## src/rtl/lam_pkg.sv

```systemverilog
// Shared definitions for the load/access memory unit: command field layout,
// funct3 access-size codes and the FSM state encoding.
package lam_pkg;

    // Direction bit carried in lam_control.
    localparam logic LAM_STORE = 1'b1;
    localparam logic LAM_LOAD  = 1'b0;

    // funct3 access-size codes shared by loads and stores.
    localparam logic [2:0] F3_B  = 3'b000;
    localparam logic [2:0] F3_H  = 3'b001;
    localparam logic [2:0] F3_W  = 3'b010;
    localparam logic [2:0] F3_BU = 3'b100;
    localparam logic [2:0] F3_HU = 3'b101;

    // lam_control = {is_store, funct3[2:0], reg_idx[4:0]}.
    localparam int LC_W         = 9;
    localparam int LC_STORE_BIT = 8;
    localparam int LC_F3_LSB    = 5;
    localparam int LC_IDX_LSB   = 0;

    typedef enum logic [1:0] {
        ST_IDLE = 2'd0,
        ST_REQ  = 2'd1,
        ST_WB   = 2'd2
    } lam_state_e;

    // Field extractors so the bit layout lives in one place.
    function automatic logic lc_is_store(input logic [LC_W-1:0] lc);
        return lc[LC_STORE_BIT];
    endfunction

    function automatic logic [2:0] lc_funct3(input logic [LC_W-1:0] lc);
        return lc[LC_F3_LSB +: 3];
    endfunction

    function automatic logic [4:0] lc_reg_idx(input logic [LC_W-1:0] lc);
        return lc[LC_IDX_LSB +: 5];
    endfunction

endpackage

```

## src/rtl/lam_align.sv

```systemverilog
// Lane steering for the data-memory port: byte enables and replicated write
// data for stores, lane selection plus sign/zero extension for loads, and a
// flag for misaligned addresses or funct3 codes illegal for the direction.
module lam_align
    import lam_pkg::*;
(
    input  logic        is_store_i,
    input  logic [2:0]  funct3_i,
    input  logic [1:0]  addr_lo_i,
    input  logic [31:0] store_data_i,
    input  logic [31:0] mem_rdata_i,
    output logic [3:0]  be_o,
    output logic [31:0] wdata_o,
    output logic [31:0] ld_data_o,
    output logic        err_o
);

    // Read word shifted so the addressed byte sits in bits [7:0].
    logic [31:0] lane;
    assign lane = mem_rdata_i >> {addr_lo_i, 3'b000};

    // Decode access size into enables, write replication, load extension and legality.
    always_comb begin
        // NOTE: every output is given a default before the case so no path leaves one unassigned, which would infer a latch.
        be_o      = 4'b0000;
        wdata_o   = store_data_i;
        ld_data_o = 32'h0000_0000;
        err_o     = 1'b0;
        case (funct3_i)
            F3_B: begin
                be_o      = 4'b0001 << addr_lo_i;
                wdata_o   = {4{store_data_i[7:0]}};
                ld_data_o = {{24{lane[7]}}, lane[7:0]};
            end
            F3_H: begin
                be_o      = 4'b0011 << addr_lo_i;
                wdata_o   = {2{store_data_i[15:0]}};
                ld_data_o = {{16{lane[15]}}, lane[15:0]};
                err_o     = addr_lo_i[0];
            end
            F3_W: begin
                be_o      = 4'b1111;
                ld_data_o = mem_rdata_i;
                err_o     = (addr_lo_i != 2'b00);
            end
            F3_BU: begin
                be_o      = 4'b0001 << addr_lo_i;
                ld_data_o = {24'h00_0000, lane[7:0]};
                err_o     = (is_store_i == LAM_STORE);
            end
            F3_HU: begin
                be_o      = 4'b0011 << addr_lo_i;
                ld_data_o = {16'h0000, lane[15:0]};
                err_o     = (is_store_i == LAM_STORE) | addr_lo_i[0];
            end
            default: begin
                err_o = 1'b1;
            end
        endcase
    end

endmodule

```

## src/rtl/lam_unit.sv

```systemverilog
// Load/Access Memory unit. Accepts one load or store per lam_new strobe,
// runs a single-outstanding request/acknowledge memory access and returns
// extended load data to the register bank write port. busy stalls the
// pipeline while an access is in flight; lam_err flags rejected commands
// and accesses abandoned after TIMEOUT cycles without an acknowledge.
module lam_unit
    import lam_pkg::*;
#(
    parameter int TIMEOUT = 255,
    parameter int ADDR_W  = 32
) (
    input  logic              clk,
    input  logic              rst_n,
    input  logic              lam_new,
    input  logic [8:0]        lam_control,
    input  logic [ADDR_W-1:0] alu_addr,
    input  logic [31:0]       store_data,
    output logic              busy,
    output logic              mem_req,
    output logic              mem_we,
    output logic [ADDR_W-1:0] mem_addr,
    output logic [3:0]        mem_be,
    output logic [31:0]       mem_wdata,
    input  logic              mem_ack,
    input  logic [31:0]       mem_rdata,
    output logic              wb_en,
    output logic [4:0]        wb_sel,
    output logic [31:0]       wb_data,
    output logic              lam_err
);

    // Counter is wide enough to hold TIMEOUT; the abort fires on the last
    // waiting cycle so mem_req is high for exactly TIMEOUT cycles.
    localparam int               CNT_W    = (TIMEOUT < 2) ? 1 : $clog2(TIMEOUT + 1);
    localparam logic [CNT_W-1:0] TMO_LAST = (TIMEOUT == 0) ? '0 : CNT_W'(TIMEOUT - 1);
    localparam logic [CNT_W-1:0] TMO_MAX  = CNT_W'(TIMEOUT);

    lam_state_e        state_q;
    logic              is_store_q;
    logic [2:0]        funct3_q;
    logic [4:0]        reg_idx_q;
    logic [1:0]        addr_lo_q;
    logic [31:0]       store_data_q;
    logic [CNT_W-1:0]  tmo_cnt_q;

    logic              mem_req_q;
    logic              mem_we_q;
    logic [ADDR_W-1:0] mem_addr_q;
    logic [3:0]        mem_be_q;
    logic [31:0]       mem_wdata_q;
    logic              wb_en_q;
    logic [4:0]        wb_sel_q;
    logic [31:0]       wb_data_q;
    logic              lam_err_q;

    // In IDLE the aligner sees the incoming command so it can be validated
    // before acceptance; afterwards it sees the latched copy for load extraction.
    logic              in_idle;
    logic              al_is_store;
    logic [2:0]        al_funct3;
    logic [1:0]        al_addr_lo;
    logic [31:0]       al_store_data;
    logic [3:0]        al_be;
    logic [31:0]       al_wdata;
    logic [31:0]       al_ld_data;
    logic              al_err;

    assign in_idle       = (state_q == ST_IDLE);
    assign al_is_store   = in_idle ? lc_is_store(lam_control) : is_store_q;
    assign al_funct3     = in_idle ? lc_funct3(lam_control)   : funct3_q;
    assign al_addr_lo    = in_idle ? alu_addr[1:0]            : addr_lo_q;
    assign al_store_data = in_idle ? store_data               : store_data_q;

    lam_align u_align (
        .is_store_i   (al_is_store),
        .funct3_i     (al_funct3),
        .addr_lo_i    (al_addr_lo),
        .store_data_i (al_store_data),
        .mem_rdata_i  (mem_rdata),
        .be_o         (al_be),
        .wdata_o      (al_wdata),
        .ld_data_o    (al_ld_data),
        .err_o        (al_err)
    );

    // Access FSM with its command latches, timeout counter and registered outputs.
    always_ff @(posedge clk or negedge rst_n) begin
        if (!rst_n) begin
            state_q      <= ST_IDLE;
            is_store_q   <= LAM_LOAD;
            funct3_q     <= 3'b000;
            reg_idx_q    <= 5'd0;
            addr_lo_q    <= 2'b00;
            store_data_q <= 32'h0000_0000;
            tmo_cnt_q    <= '0;
            mem_req_q    <= 1'b0;
            mem_we_q     <= 1'b0;
            mem_addr_q   <= '0;
            mem_be_q     <= 4'b0000;
            mem_wdata_q  <= 32'h0000_0000;
            wb_en_q      <= 1'b0;
            wb_sel_q     <= 5'd0;
            wb_data_q    <= 32'h0000_0000;
            lam_err_q    <= 1'b0;
        end else begin
            // NOTE: non-blocking assignments so every register updates from the pre-edge values, independent of statement order.
            wb_en_q   <= 1'b0;
            lam_err_q <= 1'b0;
            case (state_q)
                ST_IDLE: begin
                    if (lam_new) begin
                        is_store_q   <= lc_is_store(lam_control);
                        funct3_q     <= lc_funct3(lam_control);
                        reg_idx_q    <= lc_reg_idx(lam_control);
                        addr_lo_q    <= alu_addr[1:0];
                        store_data_q <= store_data;
                        if (al_err) begin
                            lam_err_q <= 1'b1;
                        end else begin
                            state_q     <= ST_REQ;
                            tmo_cnt_q   <= '0;
                            mem_req_q   <= 1'b1;
                            mem_we_q    <= lc_is_store(lam_control);
                            mem_addr_q  <= {alu_addr[ADDR_W-1:2], 2'b00};
                            mem_be_q    <= al_be;
                            mem_wdata_q <= (lc_is_store(lam_control) == LAM_STORE) ? al_wdata : 32'h0000_0000;
                        end
                    end
                end
                ST_REQ: begin
                    if (mem_ack) begin
                        // An ack on the final waiting cycle still completes the access.
                        mem_req_q <= 1'b0;
                        if (is_store_q == LAM_STORE) begin
                            state_q <= ST_IDLE;
                        end else begin
                            state_q <= ST_WB;
                            // x0 is never written, and the write port keeps its last value.
                            if (reg_idx_q != 5'd0) begin
                                wb_en_q   <= 1'b1;
                                wb_sel_q  <= reg_idx_q;
                                wb_data_q <= al_ld_data;
                            end
                        end
                    end else if ((TIMEOUT != 0) && (tmo_cnt_q == TMO_LAST)) begin
                        mem_req_q <= 1'b0;
                        lam_err_q <= 1'b1;
                        state_q   <= ST_IDLE;
                    end else if ((TIMEOUT != 0) && (tmo_cnt_q != TMO_MAX)) begin
                        tmo_cnt_q <= tmo_cnt_q + 1'b1;
                    end
                end
                ST_WB: begin
                    state_q <= ST_IDLE;
                end
                default: begin
                    state_q   <= ST_IDLE;
                    mem_req_q <= 1'b0;
                end
            endcase
        end
    end

    assign busy      = (state_q != ST_IDLE);
    assign mem_req   = mem_req_q;
    assign mem_we    = mem_we_q;
    assign mem_addr  = mem_addr_q;
    assign mem_be    = mem_be_q;
    assign mem_wdata = mem_wdata_q;
    assign wb_en     = wb_en_q;
    assign wb_sel    = wb_sel_q;
    assign wb_data   = wb_data_q;
    assign lam_err   = lam_err_q;

endmodule

```

## config.mk

```make
export PLATFORM = asap7
export DESIGN_NAME = lam_unit
export DESIGN_NICKNAME = d
export VERILOG_FILES = /design/src/rtl/lam_pkg.sv /design/src/rtl/lam_align.sv /design/src/rtl/lam_unit.sv
export SDC_FILE = /design/constraint.sdc
export NUM_CORES = 1
export LEC_CHECK = 0
export BUFFER_PORTS_ARGS = -buffer_cell BUFx3_ASAP7_75t_R
export CAP_MARGIN = 20
export CORE_MARGIN = 1.2
export CORE_UTILIZATION = 56
export CORNER = TC
export CTS_CLUSTER_DIAMETER = 30
export DETAILED_ROUTE_END_ITERATION = 8
export GPL_TIMING_DRIVEN = 1
export PLACE_DENSITY = 0.83
export SKIP_CTS_REPAIR_TIMING = 1
export SLEW_MARGIN = 10
export SYNTH_ARGS = -nofsm -noshare
export SYNTH_HDL_FRONTEND = slang
export SYNTH_HIERARCHICAL = 1
export SYNTH_MINIMUM_KEEP_SIZE = 0
export SYNTH_SLANG_ARGS = --single-unit
```

## constraint.sdc

```tcl
# times in ps, capacitances in fF
create_clock -name clk -period 637 [get_ports clk]
set_clock_uncertainty 20 [all_clocks]
set_input_delay 127.4 -clock clk [delete_from_list [all_inputs] [get_ports clk]]
set_output_delay 127.4 -clock clk [all_outputs]
set_load 1 [all_outputs]
```

==> impl_metrics.ini, run 1 <==
[run_status]
status = finished, final reports clean

[final_layout]
nNetsFinal = 1395
antennaDiodeCount = 0
ff_latch_area_um2 = 60.7
mostFrequentLayoutCell = AO21x1
multiInputGateArea_um2 = 55.3
final_cell_mix = AO21x1 (229), BUFx3 (222), DFFASRHQNx1 (160), TIEHIx1 (160), AND2x2 (121)
num-fill-cells = 1179
syn2layout_area_growth_pct = 23.9
postLayoutCellArea_um2 = 158
drive_above_1_share = 0.312
fin_util = 0.709

[clock_tree]
clockRootBuffer = BUFx4
numCtsBuffers = 17
clkTransAtPathRegs_ps = 19
cts_buffer_depth = 2
clock_latency_ps = 87
cts_tree = built
cts.sinks = 160
h-tree-depth = 4

[global_route]
grt_pass1_wl_um = 4560
grtUsageTotal = 0.116
grt_max_degree = 73
grt_pass1_vias = 8852
overflow = 0

[logic_synthesis]
synth_xor_area_frac = 0
synth_ff_type = DFFASRHQNx1
yosys.area.top_type_share = 0.475
synthAdderAreaFrac = 0
ys_seq_area_frac = 0.475
syn_area_per_cell_um2 = 0.134
synth_async_sr_flop_share = 1.00
synth_comb_area_leader = compound AO/OA/AOI/OAI gates
yosysUniqueCellTypes = 37
ys_ff_latch = 160
ys_warn_count = 33
synth-compound-area-share = 0.227
syn-cell-area_um2 = 128
syn_inst = 952
synth.area.top_cells = DFFASRHQNx1 (48%), AO21x1 (16%), AND2x2 (8.3%)
synth.largest_area_cell = DFFASRHQNx1
synth_simple_gate_area_share = 0.207

[critical_path]
max_stage_delay_ps = 98
worstSetupPathType = reg2reg
worstRegToRegCells = 8
path_cells = AND2x2 -> NOR2x1 -> AO21x1 -> NOR2x1 -> AOI22x1 -> OR2x2 -> BUFx6f -> AO21x1
rr_startpoint = state_q[0]
cp_max_fo = 40
critical_path_arrival_ps = 585
r2r_slack_ps = 97
endpoint_kind = flip-flop
worst_r2r_endpoint = mem_we
critPathLaunchType = flip-flop
crit_path_top_delay_cell = DFFASRHQNx1
worstPathRequired_ps = 682

[power]
pwr_density_cell_nw_per_um2 = 10300
peakVddDrop_v = 0.00332
p_leak_nw = 114

[floorplan]
core_um2 = 223
die-width_um = 17.5
pin_count = 219
start_util = 0.572
dieArea_um2 = 306
row_count = 55
die_h_um = 17.5

[run]
maxCapViolations = 0

[timing]
post-route-min-period_ps = 540
fin_setup_tns_ps = 0
grt_setup_unrepaired = no
min_period_over_period = 0.848
slew_headroom = 0.398
max_freq_mhz = 1850
setup_slack_ps = 96.8
hold_violations = 0
setup_viol = 0
slew_viol_final = 0
worstMarginPinSlew_ps = 193

[route]
drc_errors = 0
vias_per_cell = 6.92
wl_m2_um = 1010
drt_first_pass_iters = 4
wl_per_cell_um = 2.06
ant_nets = 0
drt_iter0_drc = 333
num_vias = 9756
route.m4.wl_um = 438
wl_m3_um = 1320
wl_um = 2900

[placement]
place_ws_ps = 113
dpl_cell_area_um2 = 152
dp_hpwl_um = 2180
place.gp.congestion = 0.604
portBuffers = 216

[worst_hold_path]
hp-class = in2async
synth_stat cells, types with 10 or more instances:
cell and n:
AND2x2 121, DFFASRHQNx1 160, AOI21x1 19, INVx1 119
NAND2x1 24, AO22x1 21, AO21x1 229, BUFx3 10
AND3x1 41, NOR2x1 80, OA21x2 10, BUFx2 52
state kept, by name (all words and copies together), names as in the netlist:
name          count
mem_req           1
mem_be            4
wb_en             1
mem_addr         30
lam_err           1
mem_we            1
mem_wdata        32
funct3_q          3
tmo_cnt_q         8
wb_data          32
addr_lo_q         2
is_store_q        1
store_data_q     32
wb_sel            5
reg_idx_q         5
state_q           2
through the flow:
stage / hold slack (ps) / power (W) / cells
4_1_cts: 38.2 / 0.00164 / 1409
5_1_grt: 33.8 / 0.00170 / 1409
3_5_place_dp: 37.6 / 0.00136 / 1377
6_report: 37.3 / 0.00164 / 1409
3_3_place_gp: 38.1 / 0.00135 / 1377
2_1_floorplan: 35.5 / 0.00118 / 1112
cells by family after synthesis:
group           count (synthesis)
compound gates                300
buf+inv                       195
flops                         160
other cells                     2
simple gates                  295
worst max-delay path, delay by kind of cell, from the launching register on:
family                 cells  cell delay (ps)
and+or+nand+nor            4              206
AOI/OAI and AO/OA          3              121
DFF                        1               98
buffers and inverters      1               55
how the worst max path moves through the flow:
stage	depth (start not counted)	slack, ps	to	startpoint
3_5_place_dp	8	113	mem_addr[12]	state_q[0]
4_1_cts	8	109	mem_wdata[6]	state_q[0]
2_1_floorplan	13	172	mem_addr[10]	state_q[0]
3_3_place_gp	8	124	mem_wdata[31]	state_q[0]
6_report	8	97	mem_we	state_q[0]
5_1_grt	8	80	mem_wdata[30]	state_q[0]
final cells by class:
type	instances	share of cell area
clock buffer	19	0.0239
tie	162	0.0448
multi-input combinational	595	0.350
tap	110	0.0203
timing repair buffer	226	0.126
sequential	160	0.384
inverter	124	0.0350
clock inverter	13	0.0164
power breakdown:
group	internal, W	total (W)	switching (W)
Sequential	0.000441	0.000505	0.0000637
Clock	0.000139	0.000277	0.000138
Combinational	0.000429	0.000855	0.000425
per-layer routing:
layer  vias up  part of all wire  track usage
M1        3601                 -            -
M2        5204              0.35        0.283
M3         811              0.45        0.215
M4         140              0.15       0.0416
M5           0             0.044       0.0330
M6           0                 0            0
M7           -                 0            0
No activity file was read; power rests on OpenSTA's default activity.
==> run 2, diff against run 1 <==
--- a/config.mk
+++ b/config.mk
@@ -8,12 +8,12 @@
 export BUFFER_PORTS_ARGS = -buffer_cell BUFx3_ASAP7_75t_R
 export CAP_MARGIN = 20
 export CORE_MARGIN = 1.2
-export CORE_UTILIZATION = 56
+export CORE_UTILIZATION = 51
 export CORNER = TC
 export CTS_CLUSTER_DIAMETER = 30
 export DETAILED_ROUTE_END_ITERATION = 8
 export GPL_TIMING_DRIVEN = 1
-export PLACE_DENSITY = 0.83
+export PLACE_DENSITY = 0.79
 export SKIP_CTS_REPAIR_TIMING = 1
 export SLEW_MARGIN = 10
 export SYNTH_ARGS = -nofsm -noshare
==> constraint.sdc (replaced) <==
# times in ps, capacitances in fF
create_clock -name clk -period 435 [get_ports clk]
set_clock_uncertainty 20 [all_clocks]
set_input_delay 87 -clock clk [delete_from_list [all_inputs] [get_ports clk]]
set_output_delay 87 -clock clk [all_outputs]
set_load 1 [all_outputs]
==> run 2 against run 1 <==
Setup slack got worse by 75 ps. Global-route usage decreased by 0.87 points. Cell count increased by 3.8%. Via count increased by 1.5%. Core utilization decreased by 5.4 points. Critical path depth increased by 1. Sequential power increased by 46%. Clock power increased by 42%. First-iteration DRC count decreased by 34%. Maximum frequency increased by 31%. Largest power group unchanged.
==> impl_metrics.ini, run 2 (synthesis gave the netlist of run 1 again) <==
[run_status]
status = finished, final reports clean

[final_layout]
nNetsFinal = 1442
mostFrequentLayoutCell = BUFx3
fin_util = 0.655
final_cell_mix = BUFx3 (229), AO21x1 (227), DFFASRHQNx1 (160), TIEHIx1 (160), AND2x2 (121)
drive_above_1_share = 0.337
syn2layout_area_growth_pct = 26.7
antennaDiodeCount = 0
multiInputGateArea_um2 = 55.3
ff_latch_area_um2 = 60.7
num-fill-cells = 1315

[route]
wl_per_cell_um = 2.06
ant_nets = 0
drt_first_pass_iters = 4
wl_m3_um = 1410
vias_per_cell = 6.78
wl_um = 3010
wl_m2_um = 1090
drt_iter0_drc = 219
route.m4.wl_um = 367
num_vias = 9906
drc_errors = 0

[global_route]
grtUsageTotal = 0.107
grt_pass1_wl_um = 4540
grt_max_degree = 75
overflow = 0
grt_pass1_vias = 8699

[critical_path]
worstSetupPathType = reg2reg
cp_num_buf_inv = 1
worst_setup_path_startpoint = state_q[1]
r2r_slack_ps = 21
max_stage_delay_ps = 87
worstPathRequired_ps = 492
cp_max_fo = 62
endpoint_kind = flip-flop
worstRegToRegCells = 9
path_delay_family = simple AND/OR/NAND/NOR gates
timing.critical_path.mode_cell = AO21x1
crit_path_top_delay_cell = BUFx3
critical_path_arrival_ps = 470
worst_r2r_endpoint = mem_wdata[31]
path_cells = AND2x2 -> BUFx3 -> NOR2x1 -> AO21x1 -> AND2x2 -> AO21x1 -> AO21x1 -> AND3x1 -> AO21x1
critPathLaunchType = flip-flop
rr_startpoint = state_q[1]

[power]
pwr_density_cell_nw_per_um2 = 14900
p_leak_nw = 118
finalPower_w = 0.00240
peakVddDrop_v = 0.00548

[floorplan]
die_h_um = 18.2
start_util = 0.517
row_count = 58
die-width_um = 18.2
pin_count = 219
dieArea_um2 = 332
core_um2 = 247

[worst_hold_path]
hp-class = in2reg
hold_start = lam_control[7]
whs_path_depth = 2
min_to = funct3_q[2]

[timing]
setup_slack_ps = 21.5
slew_viol_final = 0
setup_viol = 0
worstMarginPinSlew_ps = 232
slew_headroom = 0.274
min_period_over_period = 0.951
hold_violations = 0
hold_ws_ps = 4.73
fin_setup_tns_ps = 0
max_freq_mhz = 2420
post-route-min-period_ps = 414
grt_setup_unrepaired = no

[clock_tree]
cts_buffer_depth = 2
numCtsBuffers = 17
clockRootBuffer = BUFx4
h-tree-depth = 4
cts.sinks = 160
cts_tree = built
clock_latency_ps = 87
clkTransAtPathRegs_ps = 17

[placement]
place.gp.congestion = 0.622
dp_hpwl_um = 2250
portBuffers = 216
place_ws_ps = 33.3

[run]
maxCapViolations = 0
==> run 2: cell count changes in the layout (fill, tap and decap cells not counted), sizes merged <==
cell	delta
INV	+1
BUF	+47
CKINVDC	-1
==> run 2: how the worst max path moves through the flow <==
stage | endpoint | cells after the start | slack [ps]
final | mem_wdata[31] | 9 | 21
after global routing | mem_wdata[31] | 9 | 9
after CTS | mem_wdata[31] | 9 | 30
after detailed placement | mem_addr[7] | 8 | 33
after global placement | mem_wdata[31] | 9 | 39
after floorplan | wb_data[26] | 16 | 3
==> run 2: layout make-up <==
class                           count  share of cell area
Sequential cell                   160               0.375
Multi-Input combinational cell    595               0.342
Timing Repair Buffer              273               0.147
Tie cell                          162              0.0438
Inverter                          124              0.0343
Clock buffer                       19              0.0234
Tap cell                          116              0.0209
Clock inverter                     13              0.0138
==> run 2: stage by stage <==
stage,area (µm²),std cells
2_1_floorplan,135,1112
3_3_place_gp,153,1392
3_5_place_dp,153,1392
4_1_cts,159,1424
5_1_grt,162,1462
6_report,162,1462
==> run 2: worst register-to-register path, stage delays in order, from the launching register on <==
cell and delay (ps):
DFFASRHQNx1 60, AND2x2 44, BUFx3 88, NOR2x1 52, AO21x1 32, AND2x2 24
AO21x1 23, AO21x1 23, AND3x1 18, AO21x1 22
==> run 2: power by group <==
part	leakage (nW)	switching, W	internal (W)
registers	26.1	0.0000897	0.000646
logic	84.6	0.000633	0.000642
clock network	7.42	0.000194	0.000199
==> run 2: routing by layer <==
layer / share of wire / GRT usage / up-vias
M1: - / - / 3695
M2: 0.36 / 0.260 / 5287
M3: 0.47 / 0.203 / 775
M4: 0.12 / 0.0344 / 149
M5: 0.047 / 0.0311 / 0
M6: 0 / 0 / 0
M7: 0 / 0 / -
==> run 3, diff against run 2 <==
--- a/config.mk
+++ b/config.mk
@@ -5,15 +5,15 @@
 export SDC_FILE = /design/constraint.sdc
 export NUM_CORES = 1
 export LEC_CHECK = 0
-export BUFFER_PORTS_ARGS = -buffer_cell BUFx3_ASAP7_75t_R
+export ABC_AREA = 0
+export BUFFER_PORTS_ARGS = -buffer_cell BUFx4_ASAP7_75t_R
 export CAP_MARGIN = 20
 export CORE_MARGIN = 1.2
-export CORE_UTILIZATION = 51
+export CORE_UTILIZATION = 30
 export CORNER = TC
 export CTS_CLUSTER_DIAMETER = 30
 export DETAILED_ROUTE_END_ITERATION = 8
 export GPL_TIMING_DRIVEN = 1
-export PLACE_DENSITY = 0.79
 export SKIP_CTS_REPAIR_TIMING = 1
 export SLEW_MARGIN = 10
 export SYNTH_ARGS = -nofsm -noshare
==> run 3 against run 2 <==
Sequential share of layout area decreased by 0.14 points. Maximum frequency is 1.2% higher. Routed wire length grew 8.0%. Highest routed layer unchanged. Cell count about the same. Critical path type unchanged. Register-to-register slack improved by 5 ps.
==> impl_metrics.ini, run 3 (synthesis gave the netlist of run 1 again) <==
[critical_path]
rr_startpoint = state_q[1]
critical_path_arrival_ps = 467
worstPathRequired_ps = 494
critPathLaunchType = flip-flop
worstSetupPathType = reg2reg
r2r_slack_ps = 26
worstRegToRegCells = 9
cp_max_fo = 62
endpoint_kind = flip-flop
worst_r2r_endpoint = mem_wdata[29]

[route]
num_vias = 9516
drt_iter0_drc = 224
ant_nets = 0
drc_errors = 0
drt_first_pass_iters = 4
vias_per_cell = 6.51
wl_per_cell_um = 2.23
wl_um = 3260

[placement]
place.gp.congestion = 0.539
dpl_cell_area_um2 = 157
dp_hpwl_um = 2500
portBuffers = 216

[run]
maxCapViolations = 0

[clock_tree]
cts_tree = built
clkTransAtPathRegs_ps = 17
clock_latency_ps = 87
cts.sinks = 160
h-tree-depth = 4
clockRootBuffer = BUFx4
numCtsBuffers = 17
cts_buffer_depth = 2

[timing]
slew_viol_final = 0
post-route-min-period_ps = 409
setup_viol = 0
grt_setup_unrepaired = no
fin_setup_tns_ps = 0
worstMarginPinSlew_ps = 195
min_period_over_period = 0.939
slew_headroom = 0.390
max_freq_mhz = 2450
hold_violations = 0

[run_status]
status = finished, final reports clean

[power]
pwr_density_cell_nw_per_um2 = 14900
finalPower_w = 0.00242
p_leak_nw = 120
peakVddDrop_v = 0.00350

[worst_hold_path]
min_to = store_data_q[8]
hp-class = in2reg
hold_start = store_data[8]
whs_path_depth = 2

[floorplan]
start_util = 0.306
dieArea_um2 = 530
row_count = 75
die_h_um = 23.0
pin_count = 219
core_um2 = 417
die-width_um = 23.0

[final_layout]
num-fill-cells = 2107
mostFrequentLayoutCell = AO21x1
nNetsFinal = 1410
final_cell_mix = AO21x1 (227), BUFx4 (217), DFFASRHQNx1 (160), TIEHIx1 (160), AND2x2 (121)
postLayoutCellArea_um2 = 162
antennaDiodeCount = 0
syn2layout_area_growth_pct = 27.2
drive_above_1_share = 0.320

[global_route]
grt_pass1_vias = 8784
overflow = 0
grtUsageTotal = 0.0741
grt_pass1_wl_um = 4960
grt_max_degree = 63
## run 3: area by class of cell
class	count	area [µm²]	area share
tie cells	162	7.09	0.0437
repair buffers	241	24.6	0.152
flip-flops and latches	160	60.7	0.374
clock inverters	8	0.671	0.00413
multi-input cells	595	55.3	0.341
well taps	150	4.37	0.0269
inverters	124	5.54	0.0341
clock buffers	21	4.05	0.0250
## run 3: worst max-delay path, stage by stage (launching register included)
cell and delay [ps]:
DFFASRHQNx1 59, AND2x2 44, BUFx3 93, NOR2x1 28
AO21x1 33, AND2x2 24, AO21x1 21, AO21x1 21
AND3x1 17, AO21x1 22
## run 3: routing by layer
metal | share of wire | routed length (µm) | track usage | vias up
M1 | - | - | - | 3628
M7 | 0 | 0 | 0 | -
M6 | 0 | 0 | 0 | 0
M5 | 0.053 | 171 | 0.0297 | 0
M4 | 0.073 | 238 | 0.0228 | 144
M3 | 0.46 | 1500 | 0.138 | 524
M2 | 0.41 | 1350 | 0.176 | 5220
## run 3: worst max path at each step
stage	start	endpoint
floorplan	state_q[0]	wb_data[26]
global placement	state_q[1]	wb_data[26]
detailed placement	state_q[1]	wb_data[29]
CTS	state_q[1]	wb_data[26]
global route	state_q[1]	mem_wdata[28]
finish	state_q[1]	mem_wdata[29]
## run 3: per-stage QoR
step                       util  hold WS (ps)  cells  setup WS [ps]
final                     0.390          8.89   1461           26.4
after global routing      0.390         0.374   1461           11.3
after CTS                 0.389         -16.7   1458           30.4
after detailed placement  0.378          37.7   1429           34.0
after global placement    0.378          38.1   1429           35.6
after floorplan               -          35.5   1112           2.79
## run 3: report_power, final
group	leakage, nW	internal (W)	switching (W)
Sequential	26.1	0.000647	0.0000861
Combinational	86.9	0.000678	0.000639
Clock	6.79	0.000200	0.000166
Total	120	0.00152	0.000891
